===== src/rtl/ram_ctrl_pkg.sv =====
// Shared types and default sizes for the RAM access controller.
//   ctrl_state_e : controller FSM states
//   DefAddrW     : default RAM address width
//   DefDataW     : default RAM word width
package ram_ctrl_pkg;

  localparam int unsigned DefAddrW = 4;
  localparam int unsigned DefDataW = 16;

  typedef enum logic [2:0] {
    StInit,
    StIdle,
    StWr,
    StRd,
    StRdWait,
    StRsp
  } ctrl_state_e;

endpackage


===== src/rtl/ram_access_ctrl.sv =====
// CPU-side access controller for a single-port block RAM.
// After reset it sweeps INIT_VAL into every location, then serves one
// store or load at a time. Load data is held on rsp_* until the CPU takes it.
//
// Ports
//   sys_clk                  : clock, everything on the rising edge
//   sys_rst_n                : synchronous reset, ACTIVE-HIGH despite the name
//   req_valid/req_ready      : request handshake (req_ready = state is idle)
//   req_we/req_addr/req_wdata: 1 = store, word address, store data
//   rsp_valid/rsp_ready      : load response handshake
//   rsp_rdata                : load data, stable while rsp_valid
//   wr_done                  : one-cycle pulse after a store is written
//   init_done                : level, high once the post-reset sweep finished
//   ram_en/ram_wea/ram_addr/ram_wr_data/ram_rd_data : block-RAM port
module ram_access_ctrl
  import ram_ctrl_pkg::*;
#(
  parameter int unsigned       ADDR_W   = DefAddrW,
  parameter int unsigned       DATA_W   = DefDataW,
  parameter int unsigned       RD_LAT   = 1,  // legal range 1..3
  parameter logic [DATA_W-1:0] INIT_VAL = '0
) (
  input  logic              sys_clk,
  input  logic              sys_rst_n,
  input  logic              req_valid,
  output logic              req_ready,
  input  logic              req_we,
  input  logic [ADDR_W-1:0] req_addr,
  input  logic [DATA_W-1:0] req_wdata,
  output logic              rsp_valid,
  input  logic              rsp_ready,
  output logic [DATA_W-1:0] rsp_rdata,
  output logic              wr_done,
  output logic              init_done,
  output logic              ram_en,
  output logic              ram_wea,
  output logic [ADDR_W-1:0] ram_addr,
  output logic [DATA_W-1:0] ram_wr_data,
  input  logic [DATA_W-1:0] ram_rd_data
);

  localparam logic [1:0]    LatLast = 2'(RD_LAT - 1);
  localparam logic [ADDR_W:0] CntOne = {{ADDR_W{1'b0}}, 1'b1};

  ctrl_state_e       state_q, state_d;
  // One extra bit so the sweep end is seen as cnt_q[ADDR_W] instead of a wrap to 0.
  logic [ADDR_W:0]   cnt_q, cnt_d;
  logic [1:0]        lat_q, lat_d;
  logic              init_done_q, init_done_d;
  logic              rsp_valid_q, rsp_valid_d;
  logic [DATA_W-1:0] rsp_rdata_q, rsp_rdata_d;
  logic              wr_done_q, wr_done_d;
  logic              ram_en_q, ram_en_d;
  logic              ram_wea_q, ram_wea_d;
  logic [ADDR_W-1:0] ram_addr_q, ram_addr_d;
  logic [DATA_W-1:0] ram_wr_data_q, ram_wr_data_d;

  // RAM controls are computed from the state being entered, so ram_en is high
  // in the same cycle the FSM sits in WR/RD.
  always_comb begin
    state_d       = state_q;
    cnt_d         = cnt_q;
    lat_d         = lat_q;
    init_done_d   = init_done_q;
    rsp_valid_d   = rsp_valid_q;
    rsp_rdata_d   = rsp_rdata_q;
    wr_done_d     = 1'b0;
    ram_en_d      = 1'b0;
    ram_wea_d     = 1'b0;
    ram_addr_d    = ram_addr_q;
    ram_wr_data_d = ram_wr_data_q;

    case (state_q)
      StInit: begin
        if (cnt_q[ADDR_W]) begin
          state_d     = StIdle;
          init_done_d = 1'b1;
        end else begin
          ram_en_d      = 1'b1;
          ram_wea_d     = 1'b1;
          ram_addr_d    = cnt_q[ADDR_W-1:0];
          ram_wr_data_d = INIT_VAL;
          cnt_d         = cnt_q + CntOne;
        end
      end
      StIdle: begin
        if (req_valid) begin
          ram_en_d   = 1'b1;
          ram_wea_d  = req_we;
          ram_addr_d = req_addr;
          if (req_we) begin
            ram_wr_data_d = req_wdata;
            state_d       = StWr;
          end else begin
            state_d = StRd;
          end
        end
      end
      StWr: begin
        wr_done_d = 1'b1;
        state_d   = StIdle;
      end
      StRd: begin
        lat_d   = LatLast;
        state_d = StRdWait;
      end
      StRdWait: begin
        if (lat_q == 2'd0) begin
          rsp_rdata_d = ram_rd_data;
          rsp_valid_d = 1'b1;
          state_d     = StRsp;
        end else begin
          lat_d = lat_q - 2'd1;
        end
      end
      StRsp: begin
        if (rsp_ready) begin
          rsp_valid_d = 1'b0;
          state_d     = StIdle;
        end
      end
      default: state_d = StInit;
    endcase
  end

  always_ff @(posedge sys_clk) begin
    if (sys_rst_n) begin
      state_q       <= StInit;
      cnt_q         <= '0;
      lat_q         <= '0;
      init_done_q   <= 1'b0;
      rsp_valid_q   <= 1'b0;
      rsp_rdata_q   <= '0;
      wr_done_q     <= 1'b0;
      ram_en_q      <= 1'b0;
      ram_wea_q     <= 1'b0;
      ram_addr_q    <= '0;
      ram_wr_data_q <= '0;
    end else begin
      state_q       <= state_d;
      cnt_q         <= cnt_d;
      lat_q         <= lat_d;
      init_done_q   <= init_done_d;
      rsp_valid_q   <= rsp_valid_d;
      rsp_rdata_q   <= rsp_rdata_d;
      wr_done_q     <= wr_done_d;
      ram_en_q      <= ram_en_d;
      ram_wea_q     <= ram_wea_d;
      ram_addr_q    <= ram_addr_d;
      ram_wr_data_q <= ram_wr_data_d;
    end
  end

  assign req_ready   = (state_q == StIdle);
  assign rsp_valid   = rsp_valid_q;
  assign rsp_rdata   = rsp_rdata_q;
  assign wr_done     = wr_done_q;
  assign init_done   = init_done_q;
  assign ram_en      = ram_en_q;
  assign ram_wea     = ram_wea_q;
  assign ram_addr    = ram_addr_q;
  assign ram_wr_data = ram_wr_data_q;

endmodule

===== config.mk =====
export PLATFORM = ihp-sg13g2
export DESIGN_NAME = ram_access_ctrl
export DESIGN_NICKNAME = d
export VERILOG_FILES = /design/src/rtl/ram_ctrl_pkg.sv /design/src/rtl/ram_access_ctrl.sv
export SDC_FILE = /design/constraint.sdc
export NUM_CORES = 1
export LEC_CHECK = 0
export ABC_AREA = 1
export BUFFER_PORTS_ARGS = -buffer_cell sg13g2_buf_2
export CORE_MARGIN = 30
export CORE_UTILIZATION = 25
export DETAILED_ROUTE_END_ITERATION = 7
export PLACE_DENSITY = 0.49
export SETUP_SLACK_MARGIN = 0.02
export SLEW_MARGIN = 30
export SYNTH_ARGS = -nofsm -noshare
export SYNTH_HDL_FRONTEND = slang
export SYNTH_SLANG_ARGS = --single-unit

===== constraint.sdc =====
create_clock -name sys_clk -period 0.95 [get_ports sys_clk]
set_input_delay 0.0475 -clock sys_clk [delete_from_list [all_inputs] [get_ports sys_clk]]
set_output_delay 0.0475 -clock sys_clk [all_outputs]
set_load 0.05 [all_outputs]

# Yosys cells after proc, flatten, opt, wreduce, memory -nomap -nowiden
# Index checks and enable logic that the tools add are counted.
[totals]
output_inout_bits = 42
regBits = 51
[op_classes]
addsub = 2
n_mux = 25
reduce_logical = 13
n_eq_ne = 12
bitwise_logic = 1
[op_table]
columns = ["cell", "n"]
rows = [
  ["$mux 16", 3],
  ["$pmux 16 s2", 1],
  ["$pmux 3 s6", 1],
  ["$mux 3", 4],
  ["$ne 2x2->1 const B", 6],
  ["$mux 4", 2],
  ["$pmux 4 s2", 1],
  ["$reduce_and 2->1", 4],
  ["$reduce_and 4->1", 2],
  ["$mux 1", 7],
  ["$eq 3x2->1 const B", 2],
  ["$eq 3x3->1 const B", 2],
  ["$pmux 1 s2", 3],
  ["$reduce_and 3->1", 2],
  ["$reduce_bool 2->1", 3],
  ["$add 5x1->5 const B", 1],
  ["$mux 5", 1],
  ["$pmux 2 s2", 1],
  ["$eq 3x1->1 const B", 1],
  ["$logic_not 3->1", 1],
  ["$logic_not 2->1", 1],
  ["$mux 2", 1],
  ["$ne 2x1->1 const B", 1],
  ["$sub 2x1->2 const B", 1],
  ["$not 1->1", 1],
]

# Depth between registers and ports, before layout
# Gate-level depths: netlist of the first run.
[depth]
ltp_word = 3
depth_mapped = 9
depth_no_buf = 8

# Least setup slack after synthesis of the first run
# OpenSTA, ideal clock, no wires.
[synth_path]
kind = "register to register"
from = "register state_q[0]"
to = "register ram_wr_data_q[10] (netlist: ram_wr_data[10])"
required_ns = 0.829
path_buffers = 2
synth_period_minus_slack_ns = 0.974
arrival_time_ns = 0.854
path_slack_ns = -0.024
path_stages_with_launch = 8
cell_sequence = "dfrbpq_1 -> buf_8 -> inv_4 -> nor3_2 -> buf_8 -> nand2_1 -> nand2_1 -> nor2b_1"
[synth_via]
elab_chain_len = 3
word_cells_on_any_way = 8
cone_classes = "eq/ne (4); mux (1); reduce/logical (3)"
[synth_rtl]
columns = ["element", "line_no", "rtl"]
rows = [
  ["from (decl)", "ram_access_ctrl.sv:45", "ctrl_state_e state_q, state_d;"],
  ["from (signal assigned)", "ram_access_ctrl.sv:128", "state_q <= StInit;"],
  ["from (signal assigned)", "ram_access_ctrl.sv:140", "state_q <= state_d;"],
  ["$eq 3x1->1 (*)", "--", ""],
  ["net req_ready", "ram_access_ctrl.sv:26", "output logic req_ready,"],
  ["$ne 2x1->1 (no line) (tied with other cells)", "--", ""],
  ["$reduce_and 4->1 (no line)", "--", ""],
  ["to (signal assigned)", "ram_access_ctrl.sv:150", "ram_wr_data_q <= ram_wr_data_d;"],
  ["to (decl)", "ram_access_ctrl.sv:56", "logic [DATA_W-1:0] ram_wr_data_q, ram_wr_data_d;"],
]
# Mark *: on every way through the listed nets, which the timed path passes. The rest lies on a longest branch.
# A chain may end at the register's enable or synchronous reset.

# Worst setup path after layout of the first run
[layout_path]
from = "register state_q[2]"
to = "register rsp_rdata_q[14] (netlist: rsp_rdata[14])"
[layout_via]
elab_chain_len = 2
[layout_rtl]
columns = ["element", "line_no", "rtl"]
rows = [
  ["$eq 3x3->1", "ram_access_ctrl.sv:73", "case (state_q)"],
  ["$reduce_and 2->1 (no line)", "--", ""],
  ["to (signal assigned)", "ram_access_ctrl.sv:145", "rsp_rdata_q <= rsp_rdata_d;"],
  ["to (decl)", "ram_access_ctrl.sv:51", "logic [DATA_W-1:0] rsp_rdata_q, rsp_rdata_d;"],
]
# No other way between the ends.

==> impl_metrics.toml, run 1 <==
[sta]
rsz0062_at_grt = "true"
tightest_slew_ps = 183
setup_viol = 29
drv_slew = 0
timing.fmax_mhz = 1020
clock_skew_ps = 6.58
final_hold_viol_count = 0
setup_tns_ps = -585
min_period_ps = 984
drv_fanout = 0
layout_setup_ws_ps = -34.3
min_period_over_period_pct = 104
slew_headroom_pct = 92.7

[clock_network]
htreeDepth = 3
root_buffer = "buf_4"
clockBufferDepth = 2
clk_latency_ps = 240
clock_sinks = 51
clk_pin_slew_worst_paths_ps = 50
cts_tree = "built"
cts_buffers = 9

[power_and_ir_drop]
switchingPower_uw = 3760
seq_power_share_pct = 39.4
p_int_uw = 6950
vdd_drop_max_uv = 43400
p_sw_share_pct = 35.1
p_leak_uw = 0.720
p_per_area_nw_per_um2 = 1510
clkPwrFrac_pct = 8.3
comb_power_share_pct = 52.3

[global_route]
grt_start_max_net_pins = 9
antenna_found_initial = 0
overflow = 0
grtUsageTotal_pct = 4.02
grt_pass1_vias = 2637
grt_pass1_wl_um = 17100

[detailed_routing]
drt_pass1_iterations = 4
vias_per_cell = 4.62
wl_um = 11500
postRouteAntennaNets = 0
routed-via-count = 2377
routedWlPerCell_um = 22.3
drc = 0
drt_iter0_drc = 46

[setup_path]
path_cells = "buf_8, nand2_2, inv_2, nand3_1, buf_8, buf_16, o21ai_1, a21oi_2"
worstSetupPathType = "reg2reg"
regToRegStartpoint = "state_q[2]$_SDFFE_PP0P_"
crit_path_start_kind = "register"
reg2reg_slack_ps = -30
cpMostUsedCell = "buf_8"
startpoint = "state_q[2]$_SDFFE_PP0P_"
max_stage_delay_ps = 220
worst_setup_path_end_kind = "register"
slowest_stage = "dfrbpq_2"
cp.required_ps = 1080
crit_fanout = 8
crit_buf_inv = 4
critPathTopFamily = "buffers and inverters"
crit_arrival_ps = 1110

[outcome]
status = "finished, violations left"
violations = "setup timing"

[layout]
final_util_pct = 39.6
area_delta_synth_final_pct = 53.4
fin_cells = 515
nNetsFinal = 553
drive_gt1_share_pct = 36.3
final_cell_mix = "buf_2, tiehi, inv_1, dfrbpq_1, nand2_2"
layout_commonest_cell = "buf_2"
n_antenna_cell = 0
final_cell_area_um2 = 7110

[place]
portBuffers = 82
dp_slack_ps = -58.7
gp_congestion = 0.548
dp_cells = 473
hpwlAfterDp_um = 8860
dpl-instance-area_um2 = 6110

[worst_hold_path]
hold_start = "ram_rd_data[15]"
hold_class = "in2reg"

[floorplan]
rows = 35
die_y_um = 196
die_area_um2 = 38500
die_width_um = 196
nWellTaps = 0
core_area_um2 = 18000
start_util_pct = 25.8
pin_count = 83

[yosys]
yosysUniqueCellTypes = 19
synthCells = 314
syn_avg_cell_area_um2 = 14.8
yosysSeqAreaShare_pct = 53.9
synthesis.area_um2 = 4640
ys.warnings.count = 1
yosys.area.top_type = "dfrbpq_1"
synth.area.top_cells = "dfrbpq_1, nand2_1, inv_1"
ys_seq_elements = 51
synth_top_area_share_pct = 53.9

[run]
maxCapViolCount = 0
==> cell families (layout without fill, tap and decap cells) <==
group / after synthesis / after routing / share of synthesized area [%]
and+or+nand+nor: 153 / 153 / 27.0
DFF: 51 / 51 / 53.9
other: 1 / 51 / 0.157
AOI/OAI and AO/OA: 47 / 47 / 9.20
buffers and inverters: 62 / 213 / 9.75
==> worst min-delay path, delay by kind of cell <==
family | cells | cell delay (ps)
buffers and inverters | 1 | 60
AO/OA/AOI/OAI | 2 | 130
==> metrics by stage <==
stage,total power (uW),hold WS [ps]
3_5_place_dp,8720,258
2_1_floorplan,7240,152
4_1_cts,10600,2.48
6_report,10700,25.7
3_3_place_gp,8710,256
5_1_grt,11300,-0.297
==> registers in the layout, indices dropped and copies added, names as in the netlist, 2 cells and up <==
register / flops
rsp_rdata: 16
cnt_q: 5
lat_q: 2
ram_addr: 4
state_q: 3
ram_wr_data: 16
==> final cells by class <==
class                   count  area [um2]
repair buffers            154        1930
clock inverters             5        27.2
fillers                  1178       10900
clock buffers               9         131
inverters                  45         259
tie cells                  51         370
multi-input cells         200        1890
flip-flops and latches     51        2500
==> per-layer routing <==
metal	up-vias	wire length, um	track usage, %	part of all wire [%]
Metal5	-	0	0	0
Metal4	0	0	0	0
Metal3	0	5700	7.42	50
Metal2	1000	5810	8.75	50
Metal1	1377	-	-	-
==> final timing paths <==
| check | to | cells past startpoint |
|---|---|---|
| min | rsp_rdata[15]$_SDFFE_PP0P_ | 3 |
| min reg2reg | init_done$_SDFFE_PP0P_ | 2 |
| max | rsp_rdata[14]$_SDFFE_PP0P_ | 8 |
| max reg2reg | rsp_rdata[14]$_SDFFE_PP0P_ | 8 |
==> cell usage after synthesis <==
master    number
a21oi_1       25
buf_1          6
buf_2          7
buf_8          4
dfrbpq_1      51
inv_1         44
inv_4          1
nand2_1       71
nand2_2        3
nand3_1       20
nand3b_1       5
nand4_1        1
nor2_1        27
nor2b_1       17
nor3_1         6
nor3_2         2
nor4_1         1
o21ai_1       22
tiehi          1
==> power groups by stage <==
stage	clock network (uW)	logic, uW	registers (uW)
6_report	884	5610	4230
5_1_grt	1020	6040	4280
4_1_cts	935	5440	4230
3_5_place_dp	0	4440	4280
3_3_place_gp	0	4450	4260
2_1_floorplan	0	1920	5320
==> timing repair <==
| action | in CTS | in global routing |
|---|---|---|
| endpoints found under the hold margin | 8 | 2 |
| resized for setup | 61 | 19 |
| setup endpoints to repair | 42 | 45 |
| pin swaps | 11 | 19 |
| setup buffers | 11 | 8 |
| hold buffers | 8 | 2 |
Note: power is estimated with default switching activity, not from simulation.
==> run 2, diff against run 1 <==
--- a/config.mk
+++ b/config.mk
@@ -12,7 +12,6 @@
 export DETAILED_ROUTE_END_ITERATION = 7
 export PLACE_DENSITY = 0.49
 export SETUP_SLACK_MARGIN = 0.02
-export SLEW_MARGIN = 30
 export SYNTH_ARGS = -nofsm -noshare
 export SYNTH_HDL_FRONTEND = slang
 export SYNTH_SLANG_ARGS = --single-unit
==> constraint.sdc (replaced) <==
create_clock -name sys_clk -period 0.95 [get_ports sys_clk]
set_input_delay 0.0475 -clock sys_clk [delete_from_list [all_inputs] [get_ports sys_clk]]
set_output_delay 0.0475 -clock sys_clk [all_outputs]
set_load 0.1 [all_outputs]
==> run 2 against run 1 <==
Against the previous run: global-route usage is 0.16 points lower; first-iteration DRC count decreased by 13%; clock-buffer cell count unchanged; routed wire length fell by 2.7%; worst hold slack lost 9.4 ps; critical path depth decreased by 1; combinational power is 12% higher; critical endpoint is now req_ready; clock power decreased by 0.8%; sequential share of layout area is 1.9 points higher; via count is 1.7% lower; sequential power about the same; the run still ends with setup timing unresolved; critical path type is now reg2out.
==> impl_metrics.toml, run 2 (synthesized netlist as in run 1, its figures left out) <==
[place]
dp_slack_ps = -102
gp_congestion = 0.544
portBuffers = 82
hpwlAfterDp_um = 8890

[floorplan]
start_util_pct = 25.8
nWellTaps = 0
pin_count = 83
die_area_um2 = 38500
die_width_um = 196
die_y_um = 196
core_area_um2 = 18000
rows = 35

[power_and_ir_drop]
switchingPower_uw = 4810
vdd_drop_max_uv = 18800
clkPwrFrac_pct = 7.7
p_sw_share_pct = 42.2
seq_power_share_pct = 37.0
p_leak_uw = 0.733
power_uw = 11400
p_int_uw = 6590
p_per_area_nw_per_um2 = 1690
comb_power_share_pct = 55.3

[sta]
min_period_over_period_pct = 108
tightest_slew_ps = 227
min_period_ps = 1030
layout_setup_ws_ps = -80.5
clock_skew_ps = 10.1
drv_fanout = 0
setup_viol = 37
setup_tns_ps = -1340
final_hold_viol_count = 0
slew_headroom_pct = 90.9
timing.fmax_mhz = 970
rsz0062_at_grt = "true"
drv_slew = 0

[detailed_routing]
drc = 0
metal2_length_um = 5520
wl_um = 11200
drt_pass1_iterations = 4
drt_iter0_drc = 40
vias_per_cell = 4.62
postRouteAntennaNets = 0
routedWlPerCell_um = 22.1
routed-via-count = 2337
metal4WireLength_um = 44
wl_metal3_um = 5630

[global_route]
overflow = 0
grt_pass1_vias = 2470
grtUsageTotal_pct = 3.86
grt_pass1_wl_um = 16300
grt_start_max_net_pins = 9
antenna_found_initial = 0

[layout]
nNetsFinal = 544
nFillCells = 1193
layout_commonest_cell = "buf_2"
area_delta_synth_final_pct = 45.4
drive_gt1_share_pct = 30.2
n_antenna_cell = 0
final_cell_mix = "buf_2, nand2_1, tiehi"

[outcome]
status = "finished, violations left"
violations = "setup timing"

[clock_network]
htreeDepth = 3
clk_latency_ps = 240
clk_pin_slew_worst_paths_ps = 60
root_buffer = "buf_4"
clockBufferDepth = 2
cts_tree = "built"
cts_buffers = 9
clock_sinks = 51

[setup_path]
worstSetupPathType = "reg2out"
worst_setup_path_end_kind = "output port"
reg2reg_slack_ps = -80
crit_path_start_kind = "register"
crit_fanout = 2
cp.required_ps = 900
crit_arrival_ps = 980

[run]
maxCapViolCount = 0

[worst_hold_path]
hold_class = "in2reg"
-- run 2: cell count changes in the layout (fill, tap and decap cells not counted), moves of 2 or more --
cell,change
nand2_2,-23
buf_16,-2
nand2_1,+23
a21oi_1,+5
a21oi_2,-5
buf_4,+3
buf_8,-6
dlygate4sd3_1,-4
-- run 2: timing repair --
action | in CTS | in global routing
setup buffers | 12 | 2
endpoints found under the setup margin | 37 | 49
hold endpoints to repair | 3 | 3
pin swaps | 9 | 10
gates cloned | 0 | 0
resized for setup | 28 | 13
hold buffers | 3 | 3
-- run 2: final timing paths --
path / to / depth (start not counted) / start
setup / recovery: req_ready / 7 / state_q[0]$_SDFFE_PP0P_
hold / removal: rsp_rdata[2]$_SDFFE_PP0P_ / 3 / ram_rd_data[2]
setup reg to reg: ram_wr_data[10]$_SDFFE_PP0P_ / 9 / state_q[0]$_SDFFE_PP0P_
hold reg to reg: init_done$_SDFFE_PP0P_ / 2 / init_done$_SDFFE_PP0P_
-- run 2: metrics by stage --
step | cell area [um2] | hold WS [ps] | util, % | instances
floorplan | 5040 | 152 | - | 364
global placement | 6110 | 255 | 34.0 | 473
detailed placement | 6110 | 259 | 34.0 | 473
CTS | 6580 | 0.204 | 36.6 | 501
global route | 6740 | 2.07 | 37.5 | 506
finish | 6740 | 16.3 | 37.5 | 506
-- run 2: area by class of cell --
class | instances | area, um2 | area share (%)
clock buffer | 9 | 131 | 1.94
clock inverter | 5 | 27.2 | 0.404
inverter | 45 | 258 | 3.82
multi-input combinational | 200 | 1770 | 26.3
sequential | 51 | 2500 | 37.1
tie | 51 | 370 | 5.49
timing repair buffer | 145 | 1680 | 24.9
-- run 2: worst max-delay path, cell delays in order, from the launching register on --
cell	delay [ps]
dfrbpq_2	200
buf_8	80
inv_8	20
nor3_2	130
buf_8	110
buf_16	70
buf_16	60
buf_16	80
-- run 2: power by group through the flow --
stage,Clock [uW],Sequential [uW],Combinational (uW)
2_1_floorplan,0,6500,1970
3_3_place_gp,0,4250,5700
3_5_place_dp,0,4270,5700
4_1_cts,920,4230,6160
5_1_grt,999,4280,6720
6_report,877,4220,6300
-- run 2: per-layer routing --
layer / vias up / share of wire (%) / global-route usage (%)
Metal1: 1354 / - / -
Metal2: 971 / 49 / 8.28
Metal3: 12 / 50 / 7.22
Metal4: 0 / 0.39 / 0
Metal5: - / 0 / 0
==> run 3, diff against run 2 <==
--- a/config.mk
+++ b/config.mk
@@ -12,6 +12,7 @@
 export DETAILED_ROUTE_END_ITERATION = 7
 export PLACE_DENSITY = 0.49
 export SETUP_SLACK_MARGIN = 0.02
+export SKIP_LAST_GASP = 1
 export SYNTH_ARGS = -nofsm -noshare
 export SYNTH_HDL_FRONTEND = slang
 export SYNTH_SLANG_ARGS = --single-unit
==> run 3 against run 2 <==
Against the previous run: die area unchanged; largest power group unchanged; maximum frequency unchanged; clock power is essentially flat; the flow still finishes with violations (setup timing).
==> impl_metrics.toml, run 3 (synthesized netlist as in run 1, its figures left out) <==
[detailed_routing]
routed-via-count = 2337
routedWlPerCell_um = 22.1
wl_um = 11200
drt_iter0_drc = 42
postRouteAntennaNets = 0
vias_per_cell = 4.62
drt_pass1_iterations = 4
drc = 0

[sta]
drv_fanout = 0
min_period_ps = 1030
timing.fmax_mhz = 970
layout_setup_ws_ps = -80.5
final_hold_viol_count = 0
min_period_over_period_pct = 108
tightest_slew_ps = 227
slew_headroom_pct = 90.9
clock_skew_ps = 10.1
rsz0062_at_grt = "true"
drv_slew = 0
setup_viol = 37
setup_tns_ps = -1340

[outcome]
violations = "setup timing"
status = "finished, violations left"

[clock_network]
clk_pin_slew_worst_paths_ps = 60
clk_latency_ps = 240
cts_buffers = 9
cts_tree = "built"
clock_sinks = 51
root_buffer = "buf_4"
htreeDepth = 3
clockBufferDepth = 2

[setup_path]
worst_setup_path_end_kind = "output port"
r2r_cells = 9
regToRegEndpoint = "ram_wr_data[10]$_SDFFE_PP0P_"
cp-endpoint = "req_ready"
reg2reg_slack_ps = -80
crit_fanout = 2
crit_path_start_kind = "register"
startpoint = "state_q[0]$_SDFFE_PP0P_"
regToRegStartpoint = "state_q[0]$_SDFFE_PP0P_"
crit_arrival_ps = 980
worstSetupPathType = "reg2out"
cp.required_ps = 900

[layout]
layout_commonest_cell = "buf_2"
final_cell_area_um2 = 6740
n_antenna_cell = 0
area_delta_synth_final_pct = 45.4
final_cell_mix = "buf_2, nand2_1, tiehi"
nNetsFinal = 544
drive_gt1_share_pct = 30.2

[floorplan]
core_area_um2 = 18000
die_area_um2 = 38500
die_y_um = 196
nWellTaps = 0
die_width_um = 196
pin_count = 83
start_util_pct = 25.8
rows = 35

[power_and_ir_drop]
p_per_area_nw_per_um2 = 1690
power_uw = 11400
vdd_drop_max_uv = 18800
p_leak_uw = 0.733

[global_route]
antenna_found_initial = 0
overflow = 0
grtUsageTotal_pct = 3.86
grt_pass1_vias = 2470
grt_pass1_wl_um = 16300
grt_start_max_net_pins = 9

[place]
dp_slack_ps = -102
hpwlAfterDp_um = 8890
gp_congestion = 0.544
portBuffers = 82
dpl-instance-area_um2 = 6110

[run]
maxCapViolCount = 0

[worst_hold_path]
hold_class = "in2reg"
## run 3: cell counts in the layout (fill, tap and decap cells not counted)
No cell type changed its count.
## run 3: where the power goes
| group | internal (uW) | switching (uW) |
|---|---|---|
| Combinational | 2240 | 4060 |
| Clock | 366 | 510 |
| Sequential | 3980 | 240 |
| Total | 6590 | 4810 |
## run 3: worst min-delay path by stage
stage | start | end | depth (start not counted)
after floorplan | req_valid | state_q[1]$_SDFFE_PP0P_ | 2
after global placement | ram_rd_data[9] | rsp_rdata[9]$_SDFFE_PP0P_ | 3
after detailed placement | ram_rd_data[8] | rsp_rdata[8]$_SDFFE_PP0P_ | 3
after CTS | ram_rd_data[2] | rsp_rdata[2]$_SDFFE_PP0P_ | 3
after global routing | ram_rd_data[13] | rsp_rdata[13]$_SDFFE_PP0P_ | 3
final | ram_rd_data[2] | rsp_rdata[2]$_SDFFE_PP0P_ | 3
## run 3: area by class of cell
cell class	count	area, um2
Clock buffer	9	131
Sequential cell	51	2500
Inverter	45	258
Multi-Input combinational cell	200	1770
Clock inverter	5	27.2
Timing Repair Buffer	145	1680
Tie cell	51	370
Fill cell	1193	11200
## run 3: timing repair
action | CTS | global route
hold buffers | 3 | 3
endpoints found under the hold margin | 3 | 3
resized for setup | 28 | 13
endpoints found under the setup margin | 37 | 49
pin swaps | 9 | 10
setup buffers | 12 | 2
## run 3: through the flow
stage | hold slack, ps | std cells | util [%]
floorplan | 152 | 364 | -
global route | 2.07 | 506 | 37.5
finish | 16.3 | 506 | 37.5
global placement | 255 | 473 | 34.0
CTS | 0.204 | 501 | 36.6
detailed placement | 259 | 473 | 34.0
## run 3: routing by layer
metal	global-route usage, %	wire (um)
Metal5	0	0
Metal4	0	44
Metal3	7.22	5630
Metal2	8.28	5520
## run 3: worst max-delay path: stages, from the launching register on
cell and delay [ps]:
dfrbpq_2 200, buf_8 80, inv_8 20, nor3_2 130, buf_8 110, buf_16 70, buf_16 60, buf_16 80
